==> config.mk <==
export PLATFORM = asap7
export DESIGN_NAME = m3_motor_cmd_sequencer_flat
export DESIGN_NICKNAME = d
export VERILOG_FILES = /design/src/rtl/m3_motor_cmd_sequencer_if.sv /design/src/rtl/m3_motor_cmd_sequencer.sv /design/src/flat_wrapper.sv
export SDC_FILE = /design/constraint.sdc
export NUM_CORES = 1
export LEC_CHECK = 0
export ABC_AREA = 1
export CAP_MARGIN = 15
export CELL_PAD_IN_SITES_DETAIL_PLACEMENT = 0
export CELL_PAD_IN_SITES_GLOBAL_PLACEMENT = 1
export CORE_UTILIZATION = 40
export CORNER = BC
export DETAILED_ROUTE_END_ITERATION = 10
export DONT_BUFFER_PORTS = 1
export PLACE_DENSITY_LB_ADDON = 0.1
export SKIP_LAST_GASP = 1
export SLEW_MARGIN = 10
export SYNTH_ARGS = -nofsm -noshare
export SYNTH_HDL_FRONTEND = slang
export SYNTH_SLANG_ARGS = --single-unit
==> constraint.sdc <==
# times in ps, capacitances in fF
create_clock -name clkI -period 570 [get_ports clkI]
set_input_delay 114 -clock clkI [delete_from_list [all_inputs] [get_ports clkI]]
set_output_delay 114 -clock clkI [all_outputs]
set_load 1 [all_outputs]
==> src/rtl/m3_motor_cmd_sequencer_if.sv <==
// Operator panel / calc-block pin bundle for the motor command sequencer.
// slave is the sequencer's view, master is the panel+calc side.
interface m3_motor_cmd_sequencer_if;
  logic       tick100hzI;
  logic       btnStartI;
  logic       btnStopI;
  logic       btnRevI;
  logic       btnSpdUpI;
  logic       btnSpdDnI;
  logic       btnPwrUpI;
  logic       btnPwrDnI;
  logic       forceStopI;
  logic       atMinSpeedI;
  logic       m3startO;
  logic       m3forceStopO;
  logic       m3invRotateO;
  logic       m3speedINCo;
  logic       m3speedDECo;
  logic       m3powerINCo;
  logic       m3powerDECo;
  logic [2:0] stateO;

  modport slave (
    input  tick100hzI, btnStartI, btnStopI, btnRevI, btnSpdUpI, btnSpdDnI,
           btnPwrUpI, btnPwrDnI, forceStopI, atMinSpeedI,
    output m3startO, m3forceStopO, m3invRotateO, m3speedINCo, m3speedDECo,
           m3powerINCo, m3powerDECo, stateO
  );

  modport master (
    output tick100hzI, btnStartI, btnStopI, btnRevI, btnSpdUpI, btnSpdDnI,
           btnPwrUpI, btnPwrDnI, forceStopI, atMinSpeedI,
    input  m3startO, m3forceStopO, m3invRotateO, m3speedINCo, m3speedDECo,
           m3powerINCo, m3powerDECo, stateO
  );
endinterface

==> src/rtl/m3_motor_cmd_sequencer.sv <==
// Operator-command sequencer in front of m3_powerAndSpeedCalc.
// Debounces panel buttons on the 100 Hz tick, arbitrates commands and
// sequences direction reversal as ramp-down / dwell / flip / ramp-up.
module m3_motor_cmd_sequencer #(
  parameter int DEB_TICKS    = 3,
  parameter int RAMP_TIMEOUT = 1000,
  parameter int REV_DWELL    = 50,
  parameter int BRAKE_TICKS  = 20,
  parameter int CNT_W        = 16
) (
  input  logic                     clkI,
  input  logic                     nRstI,
  m3_motor_cmd_sequencer_if.slave  bus
);

  localparam int NUM_BTN  = 7;
  localparam int B_START  = 0;
  localparam int B_STOP   = 1;
  localparam int B_REV    = 2;
  localparam int B_SPD_UP = 3;
  localparam int B_SPD_DN = 4;
  localparam int B_PWR_UP = 5;
  localparam int B_PWR_DN = 6;

  localparam logic [CNT_W-1:0] ONE     = CNT_W'(1);
  localparam logic [CNT_W-1:0] CNT_MAX = '1;
  localparam logic [CNT_W-1:0] DEB_C   = CNT_W'(DEB_TICKS);
  localparam logic [CNT_W-1:0] RTO_C   = CNT_W'(RAMP_TIMEOUT);
  localparam logic [CNT_W-1:0] DWELL_C = CNT_W'(REV_DWELL);
  localparam logic [CNT_W-1:0] BRAKE_C = CNT_W'(BRAKE_TICKS);

  typedef enum logic [2:0] {
    S_IDLE     = 3'd0,
    S_RUN      = 3'd1,
    S_RAMP_DN  = 3'd2,
    S_REV_STOP = 3'd3,
    S_RAMP_UP  = 3'd4,
    S_BRAKE    = 3'd5
  } state_e;

  typedef struct packed {
    logic start;
    logic force_stop;
    logic spd_inc;
    logic spd_dec;
    logic pwr_inc;
    logic pwr_dec;
  } out_t;

  // ---------------------------------------------------------------------
  // Tick edge detect and forceStop synchroniser
  // ---------------------------------------------------------------------
  logic tick_q, fs_s1_q, fs_s2_q;
  logic tick_evt;

  assign tick_evt = bus.tick100hzI & ~tick_q;

  // Tick history for edge detection; two-flop sync on the emergency stop level
  always_ff @(posedge clkI or negedge nRstI) begin
    if (!nRstI) begin
      tick_q  <= 1'b0;
      fs_s1_q <= 1'b0;
      fs_s2_q <= 1'b0;
    end else begin
      tick_q  <= bus.tick100hzI;
      fs_s1_q <= bus.forceStopI;
      fs_s2_q <= fs_s1_q;
    end
  end

  // ---------------------------------------------------------------------
  // Button debounce: run-length of equal tick samples per button
  // ---------------------------------------------------------------------
  logic [NUM_BTN-1:0]            btn_raw;
  logic [NUM_BTN-1:0]            deb_last_q, deb_last_d;
  logic [NUM_BTN-1:0]            stable_q, stable_d;
  logic [NUM_BTN-1:0][CNT_W-1:0] deb_cnt_q, deb_cnt_d;
  logic [NUM_BTN-1:0]            press;

  assign btn_raw = {bus.btnPwrDnI, bus.btnPwrUpI, bus.btnSpdDnI, bus.btnSpdUpI,
                    bus.btnRevI, bus.btnStopI, bus.btnStartI};

  // Press is taken from the next stable level so FSM reacts on the tick clk itself
  assign press = stable_d & ~stable_q;

  // On each tick extend or restart the run of equal samples; accept level once long enough
  always_comb begin
    deb_last_d = deb_last_q;
    deb_cnt_d  = deb_cnt_q;
    stable_d   = stable_q;
    if (tick_evt) begin
      for (int i = 0; i < NUM_BTN; i++) begin
        if (btn_raw[i] == deb_last_q[i]) begin
          if (deb_cnt_q[i] < DEB_C) deb_cnt_d[i] = deb_cnt_q[i] + ONE;
        end else begin
          deb_cnt_d[i] = ONE;
        end
        deb_last_d[i] = btn_raw[i];
        if (deb_cnt_d[i] >= DEB_C) stable_d[i] = btn_raw[i];
      end
    end
  end

  // Debounce state registers
  always_ff @(posedge clkI or negedge nRstI) begin
    if (!nRstI) begin
      deb_last_q <= '0;
      deb_cnt_q  <= '0;
      stable_q   <= '0;
    end else begin
      deb_last_q <= deb_last_d;
      deb_cnt_q  <= deb_cnt_d;
      stable_q   <= stable_d;
    end
  end

  // ---------------------------------------------------------------------
  // Command FSM
  // ---------------------------------------------------------------------
  state_e           state_q, state_d;
  logic             tgt_rev_q, tgt_rev_d;
  logic             inv_q, inv_d;
  logic [CNT_W-1:0] ramp_q, ramp_d;
  logic [CNT_W-1:0] dwell_q, dwell_d;
  logic [CNT_W-1:0] brake_q, brake_d;

  // Next state and counters; a state exit suppresses that clk's count update
  always_comb begin
    state_d   = state_q;
    tgt_rev_d = tgt_rev_q;
    inv_d     = inv_q;
    ramp_d    = ramp_q;
    dwell_d   = dwell_q;
    brake_d   = brake_q;
    if (fs_s2_q && state_q != S_BRAKE) begin
      state_d = S_BRAKE;
      brake_d = '0;
    end else begin
      case (state_q)
        S_IDLE: begin
          if (press[B_START] && !press[B_STOP]) state_d = S_RUN;
        end
        S_RUN: begin
          if (press[B_STOP]) begin
            state_d   = S_RAMP_DN;
            tgt_rev_d = 1'b0;
            ramp_d    = '0;
          end else if (press[B_REV]) begin
            state_d   = S_RAMP_DN;
            tgt_rev_d = 1'b1;
            ramp_d    = '0;
          end
        end
        S_RAMP_DN: begin
          if (bus.atMinSpeedI || ramp_q == RTO_C) begin
            // rampCnt is kept: RAMP_UP counts it back down to restore speed
            if (tgt_rev_q && !press[B_STOP]) begin
              state_d = S_REV_STOP;
              dwell_d = '0;
              inv_d   = ~inv_q;
            end else begin
              state_d = S_IDLE;
            end
          end else begin
            if (press[B_STOP]) tgt_rev_d = 1'b0;
            if (tick_evt && ramp_q != CNT_MAX) ramp_d = ramp_q + ONE;
          end
        end
        S_REV_STOP: begin
          if (press[B_STOP]) begin
            state_d = S_IDLE;
          end else if (dwell_q == DWELL_C) begin
            state_d = S_RAMP_UP;
          end else if (tick_evt && dwell_q != CNT_MAX) begin
            dwell_d = dwell_q + ONE;
          end
        end
        S_RAMP_UP: begin
          if (press[B_STOP]) begin
            state_d   = S_RAMP_DN;
            tgt_rev_d = 1'b0;
            ramp_d    = '0;
          end else if (ramp_q == '0) begin
            state_d = S_RUN;
          end else if (tick_evt) begin
            ramp_d = ramp_q - ONE;
          end
        end
        S_BRAKE: begin
          if (!fs_s2_q && brake_q >= BRAKE_C) begin
            state_d = S_IDLE;
          end else if (tick_evt && brake_q != CNT_MAX) begin
            brake_d = brake_q + ONE;
          end
        end
        default: state_d = S_IDLE;
      endcase
    end
  end

  // FSM state, target, direction and counter registers
  always_ff @(posedge clkI or negedge nRstI) begin
    if (!nRstI) begin
      state_q   <= S_IDLE;
      tgt_rev_q <= 1'b0;
      inv_q     <= 1'b0;
      ramp_q    <= '0;
      dwell_q   <= '0;
      brake_q   <= '0;
    end else begin
      state_q   <= state_d;
      tgt_rev_q <= tgt_rev_d;
      inv_q     <= inv_d;
      ramp_q    <= ramp_d;
      dwell_q   <= dwell_d;
      brake_q   <= brake_d;
    end
  end

  // ---------------------------------------------------------------------
  // Registered control pins
  // ---------------------------------------------------------------------
  out_t out_q, out_d;

  // Pin levels decoded from the current state and stable button levels
  always_comb begin
    out_d = '0;
    case (state_q)
      S_RUN: begin
        out_d.start   = 1'b1;
        out_d.spd_inc = stable_q[B_SPD_UP] & ~stable_q[B_SPD_DN];
        out_d.spd_dec = stable_q[B_SPD_DN] & ~stable_q[B_SPD_UP];
        out_d.pwr_inc = stable_q[B_PWR_UP] & ~stable_q[B_PWR_DN];
        out_d.pwr_dec = stable_q[B_PWR_DN] & ~stable_q[B_PWR_UP];
      end
      S_RAMP_DN: begin
        out_d.start   = 1'b1;
        out_d.spd_dec = 1'b1;
      end
      S_RAMP_UP: begin
        out_d.start   = 1'b1;
        out_d.spd_inc = 1'b1;
      end
      S_BRAKE:   out_d.force_stop = 1'b1;
      default:   ;
    endcase
  end

  // Output register
  always_ff @(posedge clkI or negedge nRstI) begin
    if (!nRstI) out_q <= '0;
    else        out_q <= out_d;
  end

  assign bus.m3startO     = out_q.start;
  assign bus.m3forceStopO = out_q.force_stop;
  assign bus.m3speedINCo  = out_q.spd_inc;
  assign bus.m3speedDECo  = out_q.spd_dec;
  assign bus.m3powerINCo  = out_q.pwr_inc;
  assign bus.m3powerDECo  = out_q.pwr_dec;
  assign bus.m3invRotateO = inv_q;
  assign bus.stateO       = state_q;

endmodule

==> src/flat_wrapper.sv <==
// flat-port wrapper written by rule: the top's interface ports become plain ports
module m3_motor_cmd_sequencer_flat 
#(
  parameter int DEB_TICKS    = 3,
  parameter int RAMP_TIMEOUT = 1000,
  parameter int REV_DWELL    = 50,
  parameter int BRAKE_TICKS  = 20,
  parameter int CNT_W        = 16
)
  (clkI, nRstI, bus_tick100hzI, bus_btnStartI, bus_btnStopI, bus_btnRevI, bus_btnSpdUpI, bus_btnSpdDnI, bus_btnPwrUpI, bus_btnPwrDnI, bus_forceStopI, bus_atMinSpeedI, bus_m3startO, bus_m3forceStopO, bus_m3invRotateO, bus_m3speedINCo, bus_m3speedDECo, bus_m3powerINCo, bus_m3powerDECo, bus_stateO);
  m3_motor_cmd_sequencer_if bus_i ();
  input  logic clkI;
  input  logic nRstI;
  input wire logic [$bits(bus_i.tick100hzI)-1:0] bus_tick100hzI;
  input wire logic [$bits(bus_i.btnStartI)-1:0] bus_btnStartI;
  input wire logic [$bits(bus_i.btnStopI)-1:0] bus_btnStopI;
  input wire logic [$bits(bus_i.btnRevI)-1:0] bus_btnRevI;
  input wire logic [$bits(bus_i.btnSpdUpI)-1:0] bus_btnSpdUpI;
  input wire logic [$bits(bus_i.btnSpdDnI)-1:0] bus_btnSpdDnI;
  input wire logic [$bits(bus_i.btnPwrUpI)-1:0] bus_btnPwrUpI;
  input wire logic [$bits(bus_i.btnPwrDnI)-1:0] bus_btnPwrDnI;
  input wire logic [$bits(bus_i.forceStopI)-1:0] bus_forceStopI;
  input wire logic [$bits(bus_i.atMinSpeedI)-1:0] bus_atMinSpeedI;
  output wire logic [$bits(bus_i.m3startO)-1:0] bus_m3startO;
  output wire logic [$bits(bus_i.m3forceStopO)-1:0] bus_m3forceStopO;
  output wire logic [$bits(bus_i.m3invRotateO)-1:0] bus_m3invRotateO;
  output wire logic [$bits(bus_i.m3speedINCo)-1:0] bus_m3speedINCo;
  output wire logic [$bits(bus_i.m3speedDECo)-1:0] bus_m3speedDECo;
  output wire logic [$bits(bus_i.m3powerINCo)-1:0] bus_m3powerINCo;
  output wire logic [$bits(bus_i.m3powerDECo)-1:0] bus_m3powerDECo;
  output wire logic [$bits(bus_i.stateO)-1:0] bus_stateO;
  assign bus_i.tick100hzI = bus_tick100hzI;
  assign bus_i.btnStartI = bus_btnStartI;
  assign bus_i.btnStopI = bus_btnStopI;
  assign bus_i.btnRevI = bus_btnRevI;
  assign bus_i.btnSpdUpI = bus_btnSpdUpI;
  assign bus_i.btnSpdDnI = bus_btnSpdDnI;
  assign bus_i.btnPwrUpI = bus_btnPwrUpI;
  assign bus_i.btnPwrDnI = bus_btnPwrDnI;
  assign bus_i.forceStopI = bus_forceStopI;
  assign bus_i.atMinSpeedI = bus_atMinSpeedI;
  assign bus_m3startO = bus_i.m3startO;
  assign bus_m3forceStopO = bus_i.m3forceStopO;
  assign bus_m3invRotateO = bus_i.m3invRotateO;
  assign bus_m3speedINCo = bus_i.m3speedINCo;
  assign bus_m3speedDECo = bus_i.m3speedDECo;
  assign bus_m3powerINCo = bus_i.m3powerINCo;
  assign bus_m3powerDECo = bus_i.m3powerDECo;
  assign bus_stateO = bus_i.stateO;
  m3_motor_cmd_sequencer #(.DEB_TICKS(DEB_TICKS), .RAMP_TIMEOUT(RAMP_TIMEOUT), .REV_DWELL(REV_DWELL), .BRAKE_TICKS(BRAKE_TICKS), .CNT_W(CNT_W)) u_core (.clkI(clkI), .nRstI(nRstI), .bus(bus_i));
endmodule
Word-level counts from Yosys, hierarchy flattened
Index checks and enable logic that the tools add are counted.

word-level totals
  memory bits (read-only) = 0
  bits in latches = 0
  memories = 0
  memory bits (writable) = 0
  input port bits = 12
  register bits = 188

cells by class
  div/mod/pow operators = 0
  shift-type cells = 0
  reductions and logical operators = 23
  equal/unequal tests = 35
  bitwise gates (word level) = 14
  multiplexer cells = 69
  multiply operators = 0
  add/subtract/negate cells = 11
  magnitude comparators = 15

operator list
  operator                                                                               count
  16-bit 2-to-1 mux                                                                      37
  16-bit by 1-bit adder with 16-bit output (second input constant)                       10
  16-bit by 2-bit greater-or-equal comparator with 1-bit output (second input constant)  7
  16-bit by 2-bit less-than comparator with 1-bit output (second input constant)         7
  16-bit inequality test (second input constant)                                         3
  16-bit one-hot mux with 3 select lines                                                 1
  16-bit one-hot mux with 2 select lines                                                 1
  3-bit 2-to-1 mux                                                                       10
  3-bit one-hot mux with 6 select lines                                                  1
  16-bit by 10-bit == test with 1-bit output (second input constant)                     1
  16-bit by 6-bit == test with 1-bit output (second input constant)                      1
  16-bit by 5-bit greater-or-equal comparator with 1-bit output (second input constant)  1
  16-bit logical NOT                                                                     1
  16-bit by 1-bit subtractor with 16-bit output (second input constant)                  1
  3-bit by 1-bit inequality test with 1-bit output (second input constant)               5
  7-bit AND reduction                                                                    2
  1-bit 2-to-1 mux                                                                       13
  4-bit by 1-bit inequality test with 1-bit output (second input constant)               3
  2-bit by 1-bit inequality test with 1-bit output (second input constant)               5
  4-bit AND reduction                                                                    2
  1-bit == test                                                                          7
  1-bit logical AND                                                                      7
  7-bit 2-to-1 mux                                                                       1
  1-bit inverter                                                                         7
  other kinds (20)                                                                       33

Logic depth before layout (Yosys ltp)
  word-level depth = 14
  mapped depth = 16
  gate-level depth less buffers = 15

Worst setup path before layout
OpenSTA, ideal clock, no wires.

  kind = input port to flip-flop
  start = input port bus_tick100hzI
  end = register u_core.dwell_q[11]
  cell stages on the path = 12
  arrival = 319.6 ps
  setup time = 15.1 ps
  data required time = 554.9 ps
  path slack = 235.3 ps
  cell sequence = AND2x2 > AND2x2 > INVx1 > AOI21x1 > NAND3x1 > NAND2x1 > AND2x2 > BUFx2 > OR2x2 > BUFx6f > BUFx6f > OAI21x1

on the way
  word-level cells in the longest chain between the ends = 7
  elaborated cells on any way between the ends = 10
  those cells by class = 3 x eq/ne; 1 x mux; 2 x bitwise; 4 x reduce/logical

RTL lines
  element                                                     RTL line                       source
  from (decl)                                                 flat_wrapper.sv:14             input wire logic [$bits(bus_i.tick100hzI)-1:0] bus_tick100hzI;
  1-bit AND (*)                                               m3_motor_cmd_sequencer.sv:56   assign tick_evt = bus.tick100hzI & ~tick_q;
  7-bit 2-to-1 mux                                            m3_motor_cmd_sequencer.sv:91   if (tick_evt) begin
  3-bit AND                                                   m3_motor_cmd_sequencer.sv:84   assign press = stable_d & ~stable_q;
  1-bit logical NOT                                           m3_motor_cmd_sequencer.sv:157  if (tgt_rev_q && !press[B_STOP]) begin
  1-bit logical AND                                           m3_motor_cmd_sequencer.sv:157
  2-bit by 1-bit inequality test with 1-bit output (no line)  --
  7-bit AND reduction (no line) (*)                           --
  to (signal assigned)                                        m3_motor_cmd_sequencer.sv:215  dwell_q <= dwell_d;
  to (decl)                                                   m3_motor_cmd_sequencer.sv:124  logic [CNT_W-1:0] dwell_q, dwell_d;

Mark *: on every way between the ends. The rest lies on a longest branch, timed or not.
A chain may end at the register's enable or synchronous reset.

Worst setup path in the final report
  start = register u_core.state_q[1], in the netlist u_core.bus.stateO[1]
  end = register u_core.dwell_q[2]

on the way
  word-level cells in the longest chain between the ends = 4
  elaborated cells on any way between the ends = 13
  those cells by class = 8 x eq/ne; 1 x mux; 1 x bitwise; 3 x reduce/logical

RTL lines
  element                                                      RTL line                       source
  from (decl)                                                  m3_motor_cmd_sequencer.sv:120  state_e state_q, state_d;
  from (signal assigned)                                       m3_motor_cmd_sequencer.sv:211  state_q <= state_d;
  branches (longest 4 deep; another with 7-bit AND reduction)  --

Parallel ways; which one is timed is not known.

==> flow_summary_export.csv <==
group,metric,value,unit
cells_and_area,nFillCells,1821,
clocking,cts.sinks,188,
sta,setup_viol,0,
routing,drtIter0Drc,123,
sta,hold-worst-slack,32.6,ps
logic_synthesis,yosys-top-cells-area,"DFFASRHQNx1, OAI21x1, NOR2x1",
pwr,p_leak,73.0,nW
routing,num_vias,8471,
logic_synthesis,ys.flop_type,"DFFASRHQNx1",
global_route,grt_max_degree,189,
routing,drc_errors,0,
clocking,clk_pin_slew,14,ps
critical_path,crit_path_end_kind,"flop",
clocking,cts_hold_buf,0,
critical_path,r2r_end,"u_core.dwell_q[2]",
pwr,power.switching,749,uW
pwr,p_per_area,10800,mW/mm2
logic_synthesis,ys_seq_area_frac,0.493,
logic_synthesis,synth-simple-area-share,0.244,
global_route,grt_overflow_total,0,
critical_path,rrSetupSlack,200,ps
logic_synthesis,synth_cell_types,37,
logic_synthesis,yosysTopAreaCell,"DFFASRHQNx1",
floorplan,num_rows,70,
floorplan,fp.dieArea,442,um2
critical_path,path_delay_family,"simple AND/OR/NAND/NOR gates",
global_route,track_usage,0.0693,
sta,tightestPinTransition,660,ps
hold_path,holdPathStages,1,
critical_path,slowest_stage,"AND3x1",
sta,min_period,370,ps
sta,worst_slack,200,ps
routing,dr.pass1.iters,4,
routing,wl_m4,118,um
logic_synthesis,synth_fa_ha_area_frac,0,
logic_synthesis,synth_top_area_share,0.493,
logic_synthesis,syn_area,145,um2
hold_path,hold_path_end,"u_core.fs_s2_q",
pwr,combPwrFrac,0.458,
sta,fin_setup_tns,0,ps
status,status,"complete, but fails checks",
critical_path,worstPathMaxFanout,17,
placed_design,post-place-ws,188,ps
global_route,grt_pass1_wl,3940,um
critical_path,path_cells,"INVx1 -> AND3x1 -> INVx1 -> OAI21x1 -> AOI21x1 -> NAND2x2 -> OR2x2 -> OAI21x1",
sta,hold_violations,0,
clocking,clk_latency,66,ps
sta,finClkSkew,5.18,ps
sta,grt_setup_unrepaired,"false",
placed_design,dp_hpwl,1600,um
cells_and_area,final_nets,1141,
routing,avgRoutedWirePerCell,1.86,um
clocking,clockBufferDepth,2,
clocking,root_buffer,"BUFx4",
critical_path,slowest_delay,72,ps
critical_path,critPathRequiredTime,626,ps
hold_path,hold_path_class,"flop to flop",
critical_path,path_buf_inv,2,
critical_path,cp-start-kind,"flop",
pwr,p_seq_frac,0.302,
cells_and_area,diodes,0,
routing,viasPerCell,6.61,
cells_and_area,final_cell_mix,"DFFASRHQNx1, TIEHIx1, NOR2x1",
logic_synthesis,syn_inst,951,
job,maxCapViolations,0,
critical_path,r2r_cells,8,
routing,drtAntennaViolNets,0,
cells_and_area,drive_gt1_frac,0.133,
floorplan,dieHeight,21.0,um
logic_synthesis,synth_compound_area_frac,0.163,
status,failed_checks,"slew limit",
critical_path,reg2reg_from,"u_core.bus.stateO[1]",
logic_synthesis,yosysWarnings,1,
pwr,p_clk_frac,0.240,
routing,drt-m2-wl,1030,um
clocking,postCtsSetupBuffers,0,
critical_path,critPathKind,"flop to flop",
floorplan,start_util,0.404,
hold_path,holdCritStartpoint,"u_core.fs_s1_q",
sta,max_freq,2.70,GHz
sta,drv_slew,146,
pwr,swShare,0.435,
clocking,numCtsBuffers,17,
logic_synthesis,ys_ff_latch,188,
sta,slew_headroom,-1.06,
clocking,ctsResizeCount,0,
global_route,grt_pass1_vias,7867,
placed_design,gp_congestion,0.538,
routing,routed_wl,2390,um
routing,wl_m3,1190,um
sta,fin_crit_sh,0.650,
logic_synthesis,ys_async_sr_fraction,1.00,
logic_synthesis,synth_comb_area_leader,"simple AND/OR/NAND/NOR gates",
pwr,peakVddDrop,0.00279,V
pwr,internal_power,972,uW
critical_path,crit_arrival,426,ps
logic_synthesis,synth-xor-area-share,0.0456,
placed_design,portBuffers,0,
floorplan,fp.dieW,21.0,um
clocking,htreeDepth,4,
cells_and_area,synthToLayoutAreaGrowth,10.4,%
floorplan,io_pins,22,
floorplan,core,358,um2
logic_synthesis,synth_area_per_cell,0.152,um2
clocking,cts_tree,"built",
[cell type report]
class,instances,area [um2],area share
sequential,188,71.3,0.446
multi-input combinational,617,65.5,0.410
tie,188,8.22,0.0515
inverter,113,5.04,0.0316
clock buffer,24,4.51,0.0282
tap,140,4.08,0.0256
clock inverter,7,0.642,0.00402
timing repair buffer,4,0.408,0.00256
[layer usage]
metal	track usage	share of wire	up-vias
M1	-	-	3246
M2	0.167	0.43	4950
M3	0.135	0.50	236
M4	0.0184	0.049	39
M5	0.0200	0.023	0
M6	0	0	0
M7	0	0	-
[per-stage QoR]
stage / area, um2 / instances / power (mW) / util
floorplan: 153 / 1138 / 1.27 / -
global placement: 154 / 1249 / 1.32 / 0.431
detailed placement: 154 / 1250 / 1.32 / 0.431
CTS: 160 / 1281 / 1.74 / 0.446
global route: 160 / 1281 / 1.79 / 0.446
finish: 160 / 1281 / 1.72 / 0.446
[kinds of logic (layout without fill, tap and decap cells)]
group,Yosys count,count (layout)
AOI/OAI and AO/OA,213,213
xor gates and xnor gates,41,41
buffers and inverters,145,148
DFF,188,188
other,1,188
and+or+nand+nor,363,363
[flip-flops by register name (all words and copies together) (netlist names), 3 cells and up]
name               flops
u_core.dwell_q        16
u_core.ramp_q         16
u_core.stable_q        7
u_core.deb_cnt_q     112
u_core.brake_q        16
u_core.bus.stateO      3
u_core.deb_last_q      7
[power groups by stage]
stage	sequential, mW	combinational (mW)	clock [mW]
detailed placement	0.528	0.793	0
CTS	0.520	0.795	0.421
global placement	0.529	0.790	0
finish	0.520	0.788	0.413
floorplan	0.516	0.757	0
global route	0.525	0.831	0.434
[worst reg2reg max path: cells and delay by family (launching register included)]
| family | cells | stage delay, ps |
|---|---|---|
| AOI/OAI and AO/OA | 3 | 52 |
| DFF | 1 | 59 |
| and+or+nand+nor | 3 | 164 |
| buffers and inverters | 2 | 86 |
[cells in the mapped netlist, types with 2 or more instances]
library cell	n
NOR2x2	7
OR5x1	3
BUFx6f	3
OA211x2	3
AOI22x1	3
NAND2x1	67
AOI21x1	23
OA21x2	13
BUFx3	3
INVx1	108
AOI211x1	2
AND5x1	10
NOR3x1	3
OA22x2	3
NAND3x1	14
DFFASRHQNx1	188
OAI21x1	119
NOR2x1	157
OR3x1	2
BUFx2	24
XOR2x2	38
AO21x1	47
OR2x2	3
NAND3x2	3
AND2x2	31
NAND2x2	8
AND3x1	28
INVx2	4
XNOR2x2	2
AND4x1	25
[worst max-delay path by stage]
stage	end	cells past startpoint	startpoint	slack (ps)
final	u_core.dwell_q[2]	8	u_core.bus.stateO[1]	200
after global routing	u_core.dwell_q[10]	8	u_core.bus.stateO[1]	184
after CTS	u_core.dwell_q[13]	8	u_core.bus.stateO[1]	199
after detailed placement	u_core.dwell_q[9]	9	bus_tick100hzI	188
after global placement	u_core.dwell_q[11]	9	bus_tick100hzI	189
after floorplan	u_core.dwell_q[11]	12	bus_tick100hzI	235
Note: power is estimated with default switching activity, not from simulation.
